==> config.mk <==
export PLATFORM = asap7
export DESIGN_NAME = cam_capture_sequencer_flat
export DESIGN_NICKNAME = d
export VERILOG_FILES = /design/src/rtl/cam_pkg.sv /design/src/rtl/cam_capture_sequencer_if.sv /design/src/rtl/cam_pix_fifo.sv /design/src/rtl/cam_capture_sequencer.sv /design/src/flat_wrapper.sv
export SDC_FILE = /design/constraint.sdc
export NUM_CORES = 1
export LEC_CHECK = 0
export CAP_MARGIN = 40
export CORE_MARGIN = 2
export CORE_UTILIZATION = 45
export CORNER = TC
export CTS_BUF_LIST = BUFx8_ASAP7_75t_R
export CTS_CLUSTER_DIAMETER = 50
export CTS_CLUSTER_SIZE = 14
export DETAILED_ROUTE_END_ITERATION = 10
export DONT_BUFFER_PORTS = 1
export PLACE_DENSITY = 0.64
export RECOVER_POWER = 100
export SYNTH_ARGS = -nofsm -noshare
export SYNTH_HDL_FRONTEND = slang
export SYNTH_HIERARCHICAL = 1
export SYNTH_MINIMUM_KEEP_SIZE = 0
export SYNTH_SLANG_ARGS = --single-unit
==> constraint.sdc <==
# times in ps, capacitances in fF
create_clock -name PCLK -period 1040 [get_ports PCLK]
set_clock_uncertainty 5 [all_clocks]
set_input_delay 156 -clock PCLK [delete_from_list [all_inputs] [get_ports PCLK]]
set_output_delay 156 -clock PCLK [all_outputs]
set_load 2 [all_outputs]
==> src/rtl/cam_pkg.sv <==
// rtl/cam_pkg.sv - shared types and constants for the camera capture sequencer
package cam_pkg;

  localparam int CAM_WORD_W    = 16;
  localparam int CAM_ADDR_STEP = 2;

  typedef enum logic [2:0] {
    CAP_IDLE    = 3'd0,
    CAP_ARM     = 3'd1,
    CAP_CAPTURE = 3'd2,
    CAP_DRAIN   = 3'd3,
    CAP_DONE    = 3'd4
  } cap_state_e;

endpackage

==> src/rtl/cam_capture_sequencer_if.sv <==
// rtl/cam_capture_sequencer_if.sv - Avalon-MM write master bundle for the frame writer
interface cam_avm_if
  import cam_pkg::*;
#(
  parameter int ADDR_W = 32
) ();

  logic [ADDR_W-1:0]     avm_address;
  logic                  avm_write;
  logic [CAM_WORD_W-1:0] avm_writedata;
  logic                  avm_waitrequest;

  modport master (
    output avm_address,
    output avm_write,
    output avm_writedata,
    input  avm_waitrequest
  );

  modport slave (
    input  avm_address,
    input  avm_write,
    input  avm_writedata,
    output avm_waitrequest
  );

endinterface

==> src/rtl/cam_pix_fifo.sv <==
// rtl/cam_pix_fifo.sv - small synchronous show-ahead FIFO for pixel words
module cam_pix_fifo #(
  parameter int DEPTH = 8,
  parameter int WIDTH = 16
) (
  input  logic             clk,
  input  logic             reset,
  input  logic             push,
  input  logic             pop,
  input  logic [WIDTH-1:0] din,
  output logic [WIDTH-1:0] dout,
  output logic             full,
  output logic             empty
);

  localparam int AW = $clog2(DEPTH);

  logic [WIDTH-1:0] mem [DEPTH];
  logic [AW-1:0]    wr_ptr;
  logic [AW-1:0]    rd_ptr;
  logic [AW:0]      count;
  logic             do_push;
  logic             do_pop;

  // Fullness is judged on the registered count, so a push into a full FIFO
  // is dropped even when a pop frees a slot in the same cycle.
  assign full    = (count == (AW+1)'(DEPTH));
  assign empty   = (count == '0);
  assign do_push = push && !full;
  assign do_pop  = pop && !empty;
  assign dout    = mem[rd_ptr];

  // Storage array; contents need no reset because count gates visibility.
  always_ff @(posedge clk) begin
    if (do_push) begin
      mem[wr_ptr] <= din;
    end
  end

  // Pointer and occupancy bookkeeping.
  always_ff @(posedge clk) begin
    if (reset) begin
      wr_ptr <= '0;
      rd_ptr <= '0;
      count  <= '0;
    end else begin
      if (do_push) wr_ptr <= wr_ptr + AW'(1);
      if (do_pop)  rd_ptr <= rd_ptr + AW'(1);
      case ({do_push, do_pop})
        2'b10:   count <= count + (AW+1)'(1);
        2'b01:   count <= count - (AW+1)'(1);
        default: count <= count;
      endcase
    end
  end

endmodule

==> src/rtl/cam_capture_sequencer.sv <==
// rtl/cam_capture_sequencer.sv - frame capture sequencer writing camera words to memory
module cam_capture_sequencer
  import cam_pkg::*;
#(
  parameter int ADDR_W     = 32,
  parameter int FIFO_DEPTH = 8,
  parameter int CNT_W      = 20
) (
  input  logic                  PCLK,
  input  logic                  reset,
  input  logic                  start,
  input  logic                  continuous,
  input  logic                  abort,
  input  logic [ADDR_W-1:0]     base_addr,
  input  logic                  CamVsync,
  input  logic [CAM_WORD_W-1:0] CamData_in,
  input  logic                  CamData_enable,
  cam_avm_if.master             avm,
  output logic                  busy,
  output logic                  frame_done,
  output logic                  aborted,
  output logic                  overflow,
  output logic [CNT_W-1:0]      words_written
);

  cap_state_e            state;
  logic                  vsync_d;
  logic                  vsync_fall;
  logic                  vsync_rise;
  logic [ADDR_W-1:0]     wr_addr;
  logic                  fifo_push;
  logic                  fifo_full;
  logic                  fifo_empty;
  logic [CAM_WORD_W-1:0] fifo_head;
  logic                  accept;

  assign vsync_fall = vsync_d && !CamVsync;
  assign vsync_rise = !vsync_d && CamVsync;

  // Words are only taken while a frame is being captured, including the
  // cycle on which the frame ends or is aborted.
  assign fifo_push = (state == CAP_CAPTURE) && CamData_enable;

  // The master drains the FIFO in every state; address/data come straight
  // from registers, so they stay stable across waitrequest.
  assign avm.avm_write     = !fifo_empty;
  assign avm.avm_writedata = fifo_head;
  assign avm.avm_address   = wr_addr;
  assign accept            = avm.avm_write && !avm.avm_waitrequest;

  assign busy       = (state != CAP_IDLE);
  assign frame_done = (state == CAP_DONE);

  cam_pix_fifo #(
    .DEPTH (FIFO_DEPTH),
    .WIDTH (CAM_WORD_W)
  ) u_fifo (
    .clk   (PCLK),
    .reset (reset),
    .push  (fifo_push),
    .pop   (accept),
    .din   (CamData_in),
    .dout  (fifo_head),
    .full  (fifo_full),
    .empty (fifo_empty)
  );

  // Vsync delay for edge detection; resets high so a sensor already in
  // active video is not mistaken for a fresh frame boundary.
  always_ff @(posedge PCLK) begin
    if (reset) begin
      vsync_d <= 1'b1;
    end else begin
      vsync_d <= CamVsync;
    end
  end

  // Capture state machine plus write address, counter and sticky flags.
  always_ff @(posedge PCLK) begin
    if (reset) begin
      state         <= CAP_IDLE;
      wr_addr       <= '0;
      words_written <= '0;
      aborted       <= 1'b0;
      overflow      <= 1'b0;
    end else begin
      if (accept) begin
        wr_addr <= wr_addr + ADDR_W'(CAM_ADDR_STEP);
        if (words_written != '1) begin
          words_written <= words_written + CNT_W'(1);
        end
      end
      if (fifo_push && fifo_full) begin
        overflow <= 1'b1;
      end

      case (state)
        CAP_IDLE: begin
          if (start) begin
            state         <= CAP_ARM;
            wr_addr       <= base_addr;
            words_written <= '0;
            aborted       <= 1'b0;
            overflow      <= 1'b0;
          end
        end
        CAP_ARM: begin
          if (abort) begin
            state <= CAP_IDLE;
          end else if (vsync_fall) begin
            state <= CAP_CAPTURE;
          end
        end
        CAP_CAPTURE: begin
          if (abort) begin
            state   <= CAP_DRAIN;
            aborted <= 1'b1;
          end else if (vsync_rise) begin
            state <= CAP_DRAIN;
          end
        end
        CAP_DRAIN: begin
          if (fifo_empty) begin
            state <= CAP_DONE;
          end
        end
        CAP_DONE: begin
          if (continuous && !abort) begin
            state         <= CAP_ARM;
            wr_addr       <= base_addr;
            words_written <= '0;
            aborted       <= 1'b0;
          end else begin
            state <= CAP_IDLE;
          end
        end
        default: state <= CAP_IDLE;
      endcase
    end
  end

endmodule

==> src/flat_wrapper.sv <==
// flat-port wrapper written by rule: the top's interface ports become plain ports
module cam_capture_sequencer_flat import cam_pkg::*;
#(
  parameter int ADDR_W     = 32,
  parameter int FIFO_DEPTH = 8,
  parameter int CNT_W      = 20
)
  (PCLK, reset, start, continuous, abort, base_addr, CamVsync, CamData_in, CamData_enable, busy, frame_done, aborted, overflow, words_written, avm_avm_address, avm_avm_write, avm_avm_writedata, avm_avm_waitrequest);
  cam_avm_if #(.ADDR_W(ADDR_W)) avm_i ();
  input  logic PCLK;
  input  logic reset;
  input  logic start;
  input  logic continuous;
  input  logic abort;
  input  logic [ADDR_W-1:0] base_addr;
  input  logic CamVsync;
  input  logic [CAM_WORD_W-1:0] CamData_in;
  input  logic CamData_enable;
  output logic busy;
  output logic frame_done;
  output logic aborted;
  output logic overflow;
  output logic [CNT_W-1:0] words_written;
  output wire logic [$bits(avm_i.avm_address)-1:0] avm_avm_address;
  output wire logic [$bits(avm_i.avm_write)-1:0] avm_avm_write;
  output wire logic [$bits(avm_i.avm_writedata)-1:0] avm_avm_writedata;
  input wire logic [$bits(avm_i.avm_waitrequest)-1:0] avm_avm_waitrequest;
  assign avm_avm_address = avm_i.avm_address;
  assign avm_avm_write = avm_i.avm_write;
  assign avm_avm_writedata = avm_i.avm_writedata;
  assign avm_i.avm_waitrequest = avm_avm_waitrequest;
  cam_capture_sequencer #(.ADDR_W(ADDR_W), .FIFO_DEPTH(FIFO_DEPTH), .CNT_W(CNT_W)) u_core (.PCLK(PCLK), .reset(reset), .start(start), .continuous(continuous), .abort(abort), .base_addr(base_addr), .CamVsync(CamVsync), .CamData_in(CamData_in), .CamData_enable(CamData_enable), .avm(avm_i), .busy(busy), .frame_done(frame_done), .aborted(aborted), .overflow(overflow), .words_written(words_written));
endmodule
# Word-level counts from Yosys, hierarchy flattened
# Memories as Yosys holds them, arrays and structs flattened. A register that Yosys moved wholly into a read port is not among the register bits.
# Index checks and enable logic that the tools add are counted.
[totals]
regBits = 68
wordCells = 80
in_bits = 56
ram_bits = 128
mem_count = 1
[classes]
n_eq_ne = 14
n_reduce_logical = 21
muxes = 29
n_addsub = 6
[mem_list]
columns = ["memory", "words", "word_bits", "rd", "rd_clocked_by_memory_dff", "wr", "line", "rtl"]
rows = [
  ["u_core.u_fifo.mem", 8, 16, 1, 1, 1, "cam_pix_fifo.sv:18", "logic [WIDTH-1:0] mem [DEPTH];"],
]
[op_table]
columns = ["operator", "count"]
rows = [
  ["32-bit 2-to-1 mux", 3],
  ["20-bit 2-to-1 mux", 4],
  ["32-bit one-hot mux with 2 select lines", 1],
  ["20-bit one-hot mux with 2 select lines", 1],
  ["32-bit by 2-bit adder with 32-bit output, second input constant", 1],
  ["3-bit 2-to-1 mux", 8],
  ["20-bit by 1-bit adder with 20-bit output, second input constant", 1],
  ["20-bit inequality test, second input constant", 1],
  ["3-bit one-hot mux with 5 select lines", 1],
  ["1-bit 2-to-1 mux", 9],
  ["1-bit logical AND", 8],
  ["4-bit one-hot mux with 2 select lines", 1],
  ["4-bit AND reduction", 2],
  ["3-bit by 1-bit adder with 3-bit output, second input constant", 2],
  ["3-bit by 2-bit == test with 1-bit output, second input constant", 2],
  ["1-bit zero test", 6],
  ["3-bit by 2-bit inequality test with 1-bit output, second input constant", 2],
  ["3-bit nonzero test", 2],
  ["4-bit by 1-bit adder with 4-bit output, second input constant", 1],
  ["4-bit == test, second input constant", 1],
  ["4-bit zero test", 1],
  ["2-bit by 1-bit inequality test with 1-bit output, second input constant", 2],
  ["2-bit inequality test, second input constant", 2],
  ["4-bit by 1-bit subtractor with 4-bit output, second input constant", 1],
  ["other kinds (7)", 7],
]

# Longest topological paths before layout
# Gate-level depths: netlist of run 1.
[logic_depth]
word_depth = 6
depth_mapped = 11
ltp_nobuf = 9

# By module
# Netlist of run 1, hierarchy kept.
[by_module_without_submodules]
columns = ["mod", "cells_per_inst", "instances", "area_each_um2", "seq_area_each_um2"]
rows = [
  ["cam_pix_fifo", 755, 1, 101.112, 41.116],
  ["cam_capture_sequencer", 404, 1, 48.683, 16.913],
]

# Least setup slack after synthesis of run 1
# Ideal clock, no wire load.
[synth_path]
path_kind = "in2reg"
from = "input port avm_avm_waitrequest"
to = "register u_core.wr_addr[24] (netlist: u_core/avm.avm_address[24])"
setup_time_ps = 20.3
t_arrival_ps = 389.6
t_required_ps = 1014.7
path_stages = 6
path_slack_ps = 625.2
path_cell_list = "OR5x1 -> OR4x1 -> BUFx3 -> NOR3x1 -> AND5x1 -> AO221x2"
[synth_via]
elab_chain_len = 5
elab_cells_between_ends = 6
[synth_lines]
columns = ["element", "line", "rtl"]
rows = [
  ["start: declaration", "flat_wrapper.sv:27", "input wire logic [$bits(avm_i.avm_waitrequest)-1:0] avm_avm_waitrequest;"],
  ["1-bit zero test (*)", "cam_capture_sequencer.sv:49", "assign accept = avm.avm_write && !avm.avm_waitrequest;"],
  ["1-bit logical AND (*)", "cam_capture_sequencer.sv:49", ""],
  ["32-bit 2-to-1 mux (*)", "cam_capture_sequencer.sv:87", "if (accept) begin"],
  ["32-bit 2-to-1 mux, on equally long branches", "cam_capture_sequencer.sv:128, cam_capture_sequencer.sv:99", ""],
  ["32-bit one-hot mux with 2 select lines (*)", "cam_capture_sequencer.sv:97", "case (state)"],
  ["end signal: assignment", "cam_capture_sequencer.sv:88", "wr_addr <= wr_addr + ADDR_W'(CAM_ADDR_STEP);"],
  ["end signal: assignment", "cam_capture_sequencer.sv:101", "wr_addr <= base_addr;"],
  ["end signal: assignment", "cam_capture_sequencer.sv:130", "wr_addr <= base_addr;"],
  ["end: declaration", "cam_capture_sequencer.sv:30", "logic [ADDR_W-1:0] wr_addr;"],
]
# Every way passes the cells marked *; elsewhere a longest branch is shown, timed or not.
# A chain may end at the register's enable or synchronous reset.

==> results.txt, run 1 <==
The startpoint identified for the worst register-to-register timing path is u_core/state[1]. The final-report max-slew violation count was 0. The worst-margin pin slew came out at roughly 280 ps. The first-pass GRT wire length is between 4000 and 5000 um. The number of buffers on the longest clock path came out at 2.

The highest clock rate is 1550 MHz. IR analysis of the VDD net gives a maximum drop of 0.00115 V. The kind of start point of the critical path is a flip-flop. The number of failing setup endpoints in the final timing report is 0. The net switching component of the power is 177 uW. After global routing the overflow that remains totals 0.

After layout, the design draws a total of approximately 580 uW. The placed instance area came out at around 150 um2. The type of the worst setup path is flip-flop to output pin. The clock network accounts for 28.2% of the total power.

Headroom to the max-slew limit came out at 13.9%. The number of vias per cell after detailed routing came out at approximately 8.0. Once detailed placement completed, the half-perimeter wirelength came to 2220 um. Among all stages on the critical path, the largest delay is contributed by DFFHQNx1.

The proportion of layout cells with a drive suffix above 1 came out at between 20% and 30%. The most used flip-flop cell after synthesis is DFFHQNx1. The count of buffers added by post-CTS timing repair for setup is 0. The root buffer cell chosen for the clock tree is BUFx8. The type of destination of the critical path is an output pin. The reg-to-reg critical path endpoint is u_core/u_fifo/mem[7][5].

The via total after detailed routing came out at 9948. The antenna diode count is 0. Hold repair after CTS inserted 0 buffers. The cell family contributing the most delay on the critical path is flip-flops. In the post-synthesis netlist, the cell with the most instances is DFFHQNx1. The number of global-route vias before repair is roughly 9000.

The worst hold path terminates at u_core/words_written[11]. The number of warnings issued by yosys is 34. The time the worst path needs with I/O delays and setup came out at between 600 and 700 ps. The proportion of total power due to net switching is 30.5%. In this run, synthesis produced a sequential element count of 199. The top fanout value on the critical path is 32. The number of max-cap violations came out at 0.

The cell row count is 66. The initial core utilization is between 40% and 50%. In the final design database the tool counted 1162 nets.

The detailed-router iteration count before antenna repair is 4. The area of the core region is 323 um2. The CTS buffer count came out at 17. The number of I/O port buffers came out at 0. Across all register-to-register paths, the minimum setup slack is 457 ps. The synthesized instance count came out at around 1200. The die covers 495 um2. The routed design has 3280 um of wire. Ranked by instance count, the synthesized netlist is headed by DFFHQNx1 (199), INVx1 (124), AOI21x1 (121). Power spread over the standard cell area amounts to roughly 3800 nW/um2. The total internal power came out at slightly above 400 uW. The required time at the endpoint of the critical path came out at 879 ps. After routing the design area is 152 um2. The die outline height is 22.2 um. The distinct cell type count after synthesis is 38.

The die is between 20 and 25 um wide. The relative contribution of combinational cells to total power is 21.5%. For this block, the initial DRC count from the detailed router was about 250. CTS saw between 150 and 200 sinks. Walking the worst path, the cells encountered are INVx1, OA211x2, AO21x1, OA21x2. The number of nets in the synthesized netlist is 1216. The count of endpoints failing hold in the final timing report is 0. The proportion of register bits with asynchronous set or reset after synthesis is 0%. The run finished with clean final reports.

Each instance of the synthesized netlist takes up on average 0.129 um2. The number of cells traversed by the worst hold path is 1. The largest single stage delay on the critical path is around 160 ps. The endpoint arrival time on the critical path came out at between 400 and 500 ps. The count of nets left with antenna violations once routing finished came out at 0.

The biggest area contributor in the post-synthesis netlist is DFFHQNx1. Summed over all failing endpoints, the final setup total negative slack is 0 ps. Global routing used 7.79% of the available tracks.

After synthesis, the largest area contributor takes up 38.7% of total cell area. The cell area after synthesis is 150 um2. The number of fill cells in the layout came out at around 1600.

The clock tree synthesis step divided the H-tree into 4 levels. Setup repair after global routing left no endpoint under its margin. The portion of the clock cycle consumed by the worst path in the final layout is 62.2%. Entering global routing, the biggest net connects 66 pins. The analysis attributes to cell leakage a power of 140 nW. TritonCTS built the clock tree. The number of ports placed on the die boundary came out at 129.

From synthesis to final layout, the design area changed by 1.34%. The post-cts sizing count is 0. After clock tree synthesis, the clock-pin slew on the worst setup and hold paths is 23 ps. Routability-driven placement finished with a final weighted congestion of 0.560. The routed length per instance came out at 2.63 um.

The post-detailed-route DRC marker count is 0. By area the synthesized netlist is led by DFFHQNx1 (39%), AOI21x1 (9.4%), AO21x1 (6.2%). Clock latency on the worst-skew pair, taken at its later pin, is 69 ps. The part of the total power dissipated in sequential elements is 50.4%. The type of the most critical hold path is flip-flop to flip-flop. The worst reg-to-reg path cell count came out at 6. The startpoint identified for the worst hold timing path is u_core/words_written[11]. After synthesis, flip-flops and latches occupy roughly two fifths of the total area. The sum of buffers and inverters on the critical path came out at 1.
[registers in the layout, summed over array words and instances (netlist names), named ones only]
register	flops
u_core/u_fifo/mem	128
u_core/avm.avm_address	32
u_core/words_written	20
u_core/u_fifo/count	4
u_core/state	3
u_core/u_fifo/rd_ptr	3
u_core/u_fifo/wr_ptr	3
u_core/aborted	1
u_core/overflow	1
u_core/vsync_d	1
[power by group through the flow]
stage                     clock [mW]  combinational, mW  sequential [mW]
after detailed placement           0              0.127            0.303
after CTS                      0.166              0.127            0.294
after global routing           0.173              0.132            0.295
after floorplan                    0              0.120            0.300
final                          0.164              0.125            0.293
after global placement             0              0.125            0.303
[metrics by stage]
step | worst slack, ps | utilization, % | instances | hold WS, ps
after floorplan | 625 | - | 1159 | 49.1
after global placement | 467 | 45.0 | 1216 | 51.8
after detailed placement | 468 | 45.1 | 1218 | 52.5
after CTS | 443 | 47.0 | 1250 | 53.1
after global routing | 371 | 47.0 | 1250 | 56.2
final | 393 | 47.0 | 1250 | 53.5
[cell families after synthesis]
| group | after synthesis | share of synthesized area (%) |
|---|---|---|
| AO/OA/AOI/OAI | 444 | 32.3 |
| XOR/XNOR | 11 | 1.19 |
| adder cells (fa/ha/maj) | 1 | 0.136 |
| buffers and inverters | 206 | 9.40 |
| flip-flops | 199 | 38.7 |
| AND/OR/NAND/NOR | 298 | 18.2 |
[layout make-up]
cell class / count / area [um2] / area share (%)
Sequential cell: 199 / 58.0 / 38.2
Clock buffer: 17 / 2.97 / 1.96
Clock inverter: 15 / 3.22 / 2.12
Inverter: 124 / 5.42 / 3.57
Tap cell: 132 / 3.85 / 2.54
Multi-Input combinational cell: 754 / 77.6 / 51.1
Timing Repair Buffer: 9 / 0.729 / 0.480
[per-layer routing]
layer	vias up	wire length [um]	GRT usage (%)	share of wire [%]
M2	5494	1280	16.7	39
M5	12	120	2.22	3.7
M6	0	8	0.184	0.24
M3	474	1530	14.9	47
M1	3878	-	-	-
M4	90	344	4.23	10
M7	-	0	0	0
[worst max path at each step]
stage	slack (ps)	depth (start not counted)	to
4_1_cts	443	6	avm_avm_writedata[10]
3_5_place_dp	468	5	u_core/u_fifo/mem[7][1]
3_3_place_gp	467	5	u_core/u_fifo/mem[7][15]
5_1_grt	371	4	avm_avm_writedata[0]
6_report	393	4	avm_avm_writedata[15]
2_1_floorplan	625	6	u_core/avm.avm_address[24]
[cells in the final DEF, fill, tap and decap left out, drive strengths merged, types with 4 or more instances in the layout]
master | synthesis | routed
AND2 | 47 | 47
AND3 | 40 | 40
AND5 | 4 | 4
AO21 | 155 | 155
AO32 | 8 | 8
AOI21 | 121 | 121
AOI211 | 4 | 4
BUF | 82 | 26
CKINVDC | 0 | 7
DFFHQN | 199 | 199
INV | 124 | 132
NAND2 | 75 | 75
NOR2 | 16 | 16
NOR3 | 4 | 4
OA21 | 35 | 35
OA211 | 66 | 66
OA31 | 4 | 4
OAI21 | 44 | 44
OR2 | 38 | 38
OR3 | 47 | 47
OR4 | 18 | 18
OR5 | 7 | 7
XNOR2 | 10 | 10
Note: power is estimated with default switching activity, not from simulation.
==> run 2: changes to the inputs <==
ABC_AREA = 1   (was default)
PLACE_DENSITY = 0.66   (was 0.64)
clock period = 560 ps   (was 1040 ps; I/O delays follow)
==> run 2 against run 1 <==
  * The run now ends with max-slew violations unresolved
  * First-iteration DRC count fell by 38%
  * Register-to-register slack got worse by 340 ps
  * Die area fell by 3.3%
  * Critical endpoint is now avm_avm_writedata[12]
  * Largest cell class unchanged
  * Highest routed layer is now M5
==> results.txt, run 2 <==
The count of buffers added by post-CTS timing repair for setup is 0 (unchanged). The proportion of layout cells with a drive suffix above 1 came out at 24.2% (-2.0 points). The sink count of the clock tree is 199 (unchanged). The required time at the endpoint of the critical path is 471 ps (-408 ps).

The residual antenna-violating net count after detailed routing is 0 (unchanged). The number of buffers on the longest clock path came out at 2 (unchanged). The die outline height came out at 21.9 um (-1.6%).

The cell row count was 65 (-1.5%). The flip-flop count of the largest register, all copies and words added came out at 128 (unchanged). The total global routing track utilization came out at 7.46% (-0.33 points).

The leakage dissipation is 135 nW (-3.8%). The power density normalized to cell area came out at 7950 nW/um2 (+110%). The highest clock rate is 2240 MHz.

The source-to-sink clock delay at the later pin of the worst-skew pair came out at 68 ps (about the same). The clock edge transition at the registers on the reported setup and hold paths came out at 21 ps (-2 ps). The number of max-cap violations came to 0 (unchanged). The setup path with the least slack is of type flip-flop to output pin.

The portion of the clock cycle consumed by the worst path in the final layout came out at 79.7%. The weighted congestion at the end of routability-driven global placement is 0.564 (+0.79%). The post-detailed-route DRC marker count is 0 (unchanged). The kind of start point of the critical path is a flip-flop. The accumulated negative setup slack is 0 ps (unchanged). The proportion of register bits with asynchronous set or reset after synthesis is 0% (unchanged). TritonCTS built the clock tree. The amount of wire on M4 after detailed routing came out at 348 um (+1.2%).

The CTS buffer count is 17 (unchanged). By area the synthesized netlist is led by DFFHQNx1 (40%), AO21x1 (12%), OA21x2 (11%). The number of ports placed on the die boundary is 129 (unchanged).

The placement-stage worst setup slack is 168 ps (-300 ps). The area enclosed by the die boundary is 479 um2 (-3.3%). The distinct cell type count after synthesis is 40 (+5.3%).

The antenna diode count is 0 (unchanged). The cell area after synthesis came out at 144 um2 (-4.0%). The number of warnings issued by yosys came to 34 (unchanged). The total nets after synthesis is 1169 (-3.9%). Leaving out fill and tap cells, the most frequent cells in the layout are DFFHQNx1 (198), AO21x1 (192), NAND2x1 (173). The run finished, with violations left. The initial core utilization was 46.0% (-0.34 points). In this run the clock root is driven by a BUFx8. The number of I/O port buffers came out at 0 (unchanged). The top fanout value on the critical path was 64 (+100%). The clock period could shrink to 446 ps. The post-detailed-placement half-perimeter wirelength came out at 2050 um (-8.0%). The overall routed net length came out at 3000 um (-8.5%).

The total of flip-flops plus latches after synthesis came out at 199 (unchanged). The detailed-router iteration count before antenna repair is 4 (unchanged). The count of endpoints failing hold in the final timing report came out at 0 (unchanged). The number of vias per cell after detailed routing came out at 7.49 (-5.9%). The post-cts sizing count is 0 (unchanged). The number of nets in the finished design is 1138 (-2.1%).

The largest net degree at the start of global routing came out at 65 (-1.5%). The relative slew slack is -4.04% (-18 points). The area of the core region is 313 um2 (-3.3%). The residual overflow from global routing came out at 0 (unchanged).

The synthesized instance count is 1112 (-4.1%). The number of failing setup endpoints in the final timing report came to 0 (unchanged). The fraction of post-synthesis cell area in the top cell type by area came out at 40.3% (+1.6 points). The number of global-route vias before repair came out at 8294 (-7.7%). In this run the most critical hold path is launched from reset. The endpoint arrival time on the critical path was 357 ps (-128 ps). The die width came out at 21.9 um (-1.6%). The routed length per instance is 2.46 um (-6.5%).

The amount of wire on M3 after detailed routing came out at 1360 um (-11%). The number of buffers inserted by hold repair at cts is 0 (unchanged). u_core/u_fifo/mem holds more flip-flops than any other register. In this run the top signal layer used is M5.

The final-report max-slew violation count is 64 (+64). The worst-margin pin slew is 333 ps (+57.3 ps). The via total after detailed routing came out at 9159 (-7.9%).

The number of DRC markers after the initial detailed-route iteration came out at 156 (-38%). The worst setup path is captured at an output pin. The type of the most critical hold path is input pin to flip-flop. The post-route M2 wirelength is 1160 um (-8.8%). By count the netlist is led by DFFHQNx1 (199), AO21x1 (192), NAND2x1 (164). The final reports fail on max-slew violations. The first-pass GRT wire length is 4560 um (-8.3%). The part of the Yosys area used for sequential elements came out at 40.3% (+1.6 points).

The average cell area after synthesis came out at 0.129 um2 (about the same). The peak supply drop came out at 0.00240 V (+110%). The worst setup slack after layout is 114 ps (-280 ps). The count of H-tree levels built during CTS is 4 (unchanged). DFFHQNx1 takes more of the synthesized area than any other cell. The worst register-to-register path begins at u_core/state[2]. The most common library cell in the layout ignoring fill and taps is DFFHQNx1. The cell with the most instances after synthesis is DFFHQNx1. Setup repair after global routing left no endpoint under its margin. In the synthesized netlist the dominant register cell turns out to be DFFHQNx1. The post-synthesis to final-layout area growth came out at 2.03%.
[run 2: metal layers]
layer / global-route usage, % / up-vias
M1: - / 3605
M2: 16.0 / 5009
M3: 14.1 / 454
M4: 4.21 / 91
M5: 2.27 / 0
M6: 0 / 0
M7: 0 / -
[run 2: area by class of cell]
class                           instances  area (um2)
Multi-Input combinational cell        760        74.5
Tap cell                              130        3.79
Clock inverter                         14        2.23
Timing Repair Buffer                    9       0.889
Inverter                               94        4.29
Fill cell                            1589         166
Clock buffer                           17        2.97
Sequential cell                       199        58.0
[run 2: path summary, 6_finish.rpt]
path                                     to  slack (ps)  cells past startpoint
setup / recovery      avm_avm_writedata[12]         114                      5
hold / removal       u_core/u_fifo/count[0]           6                      1
setup reg to reg  u_core/avm.avm_address[2]         116                      7
hold reg to reg     u_core/words_written[6]          52                      1
[run 2: logic make-up (layout without fill, tap and decap cells)]
logic type / count (synthesis) / after routing / share of synthesized area (%)
xor+xnor: 22 / 22 / 2.47
fa+ha+maj: 1 / 1 / 0.142
flops: 199 / 199 / 40.3
simple gates: 320 / 320 / 21.5
buf+inv: 153 / 134 / 7.14
compound gates: 417 / 417 / 28.4
[run 2: metrics by stage]
step | util (%) | std cells | area, um2 | hold slack (ps) | total power, mW
after floorplan | - | 1112 | 144 | 50.5 | 0.873
after global placement | 45.5 | 1189 | 142 | 52.0 | 0.903
after detailed placement | 45.6 | 1191 | 143 | 52.9 | 0.904
after CTS | 47.3 | 1222 | 148 | 0.303 | 1.17
after global routing | 46.9 | 1223 | 147 | 0.0229 | 1.20
final | 46.9 | 1223 | 147 | 6.01 | 1.17
[run 2: worst max-delay path, cell delays in order, from the launching register on]
cell,delay [ps]
DFFHQNx2,61
INVx2,78
AO21x1,53
AO21x1,23
AO21x1,27
NAND2x1,22
[run 2: power breakdown]
part / total (mW) / switching (mW) / leakage, nW / internal (mW)
sequential: 0.548 / 0.0397 / 43.3 / 0.508
combinational: 0.334 / 0.170 / 85.7 / 0.164
clock: 0.284 / 0.165 / 5.83 / 0.119
total: 1.17 / 0.375 / 135 / 0.791
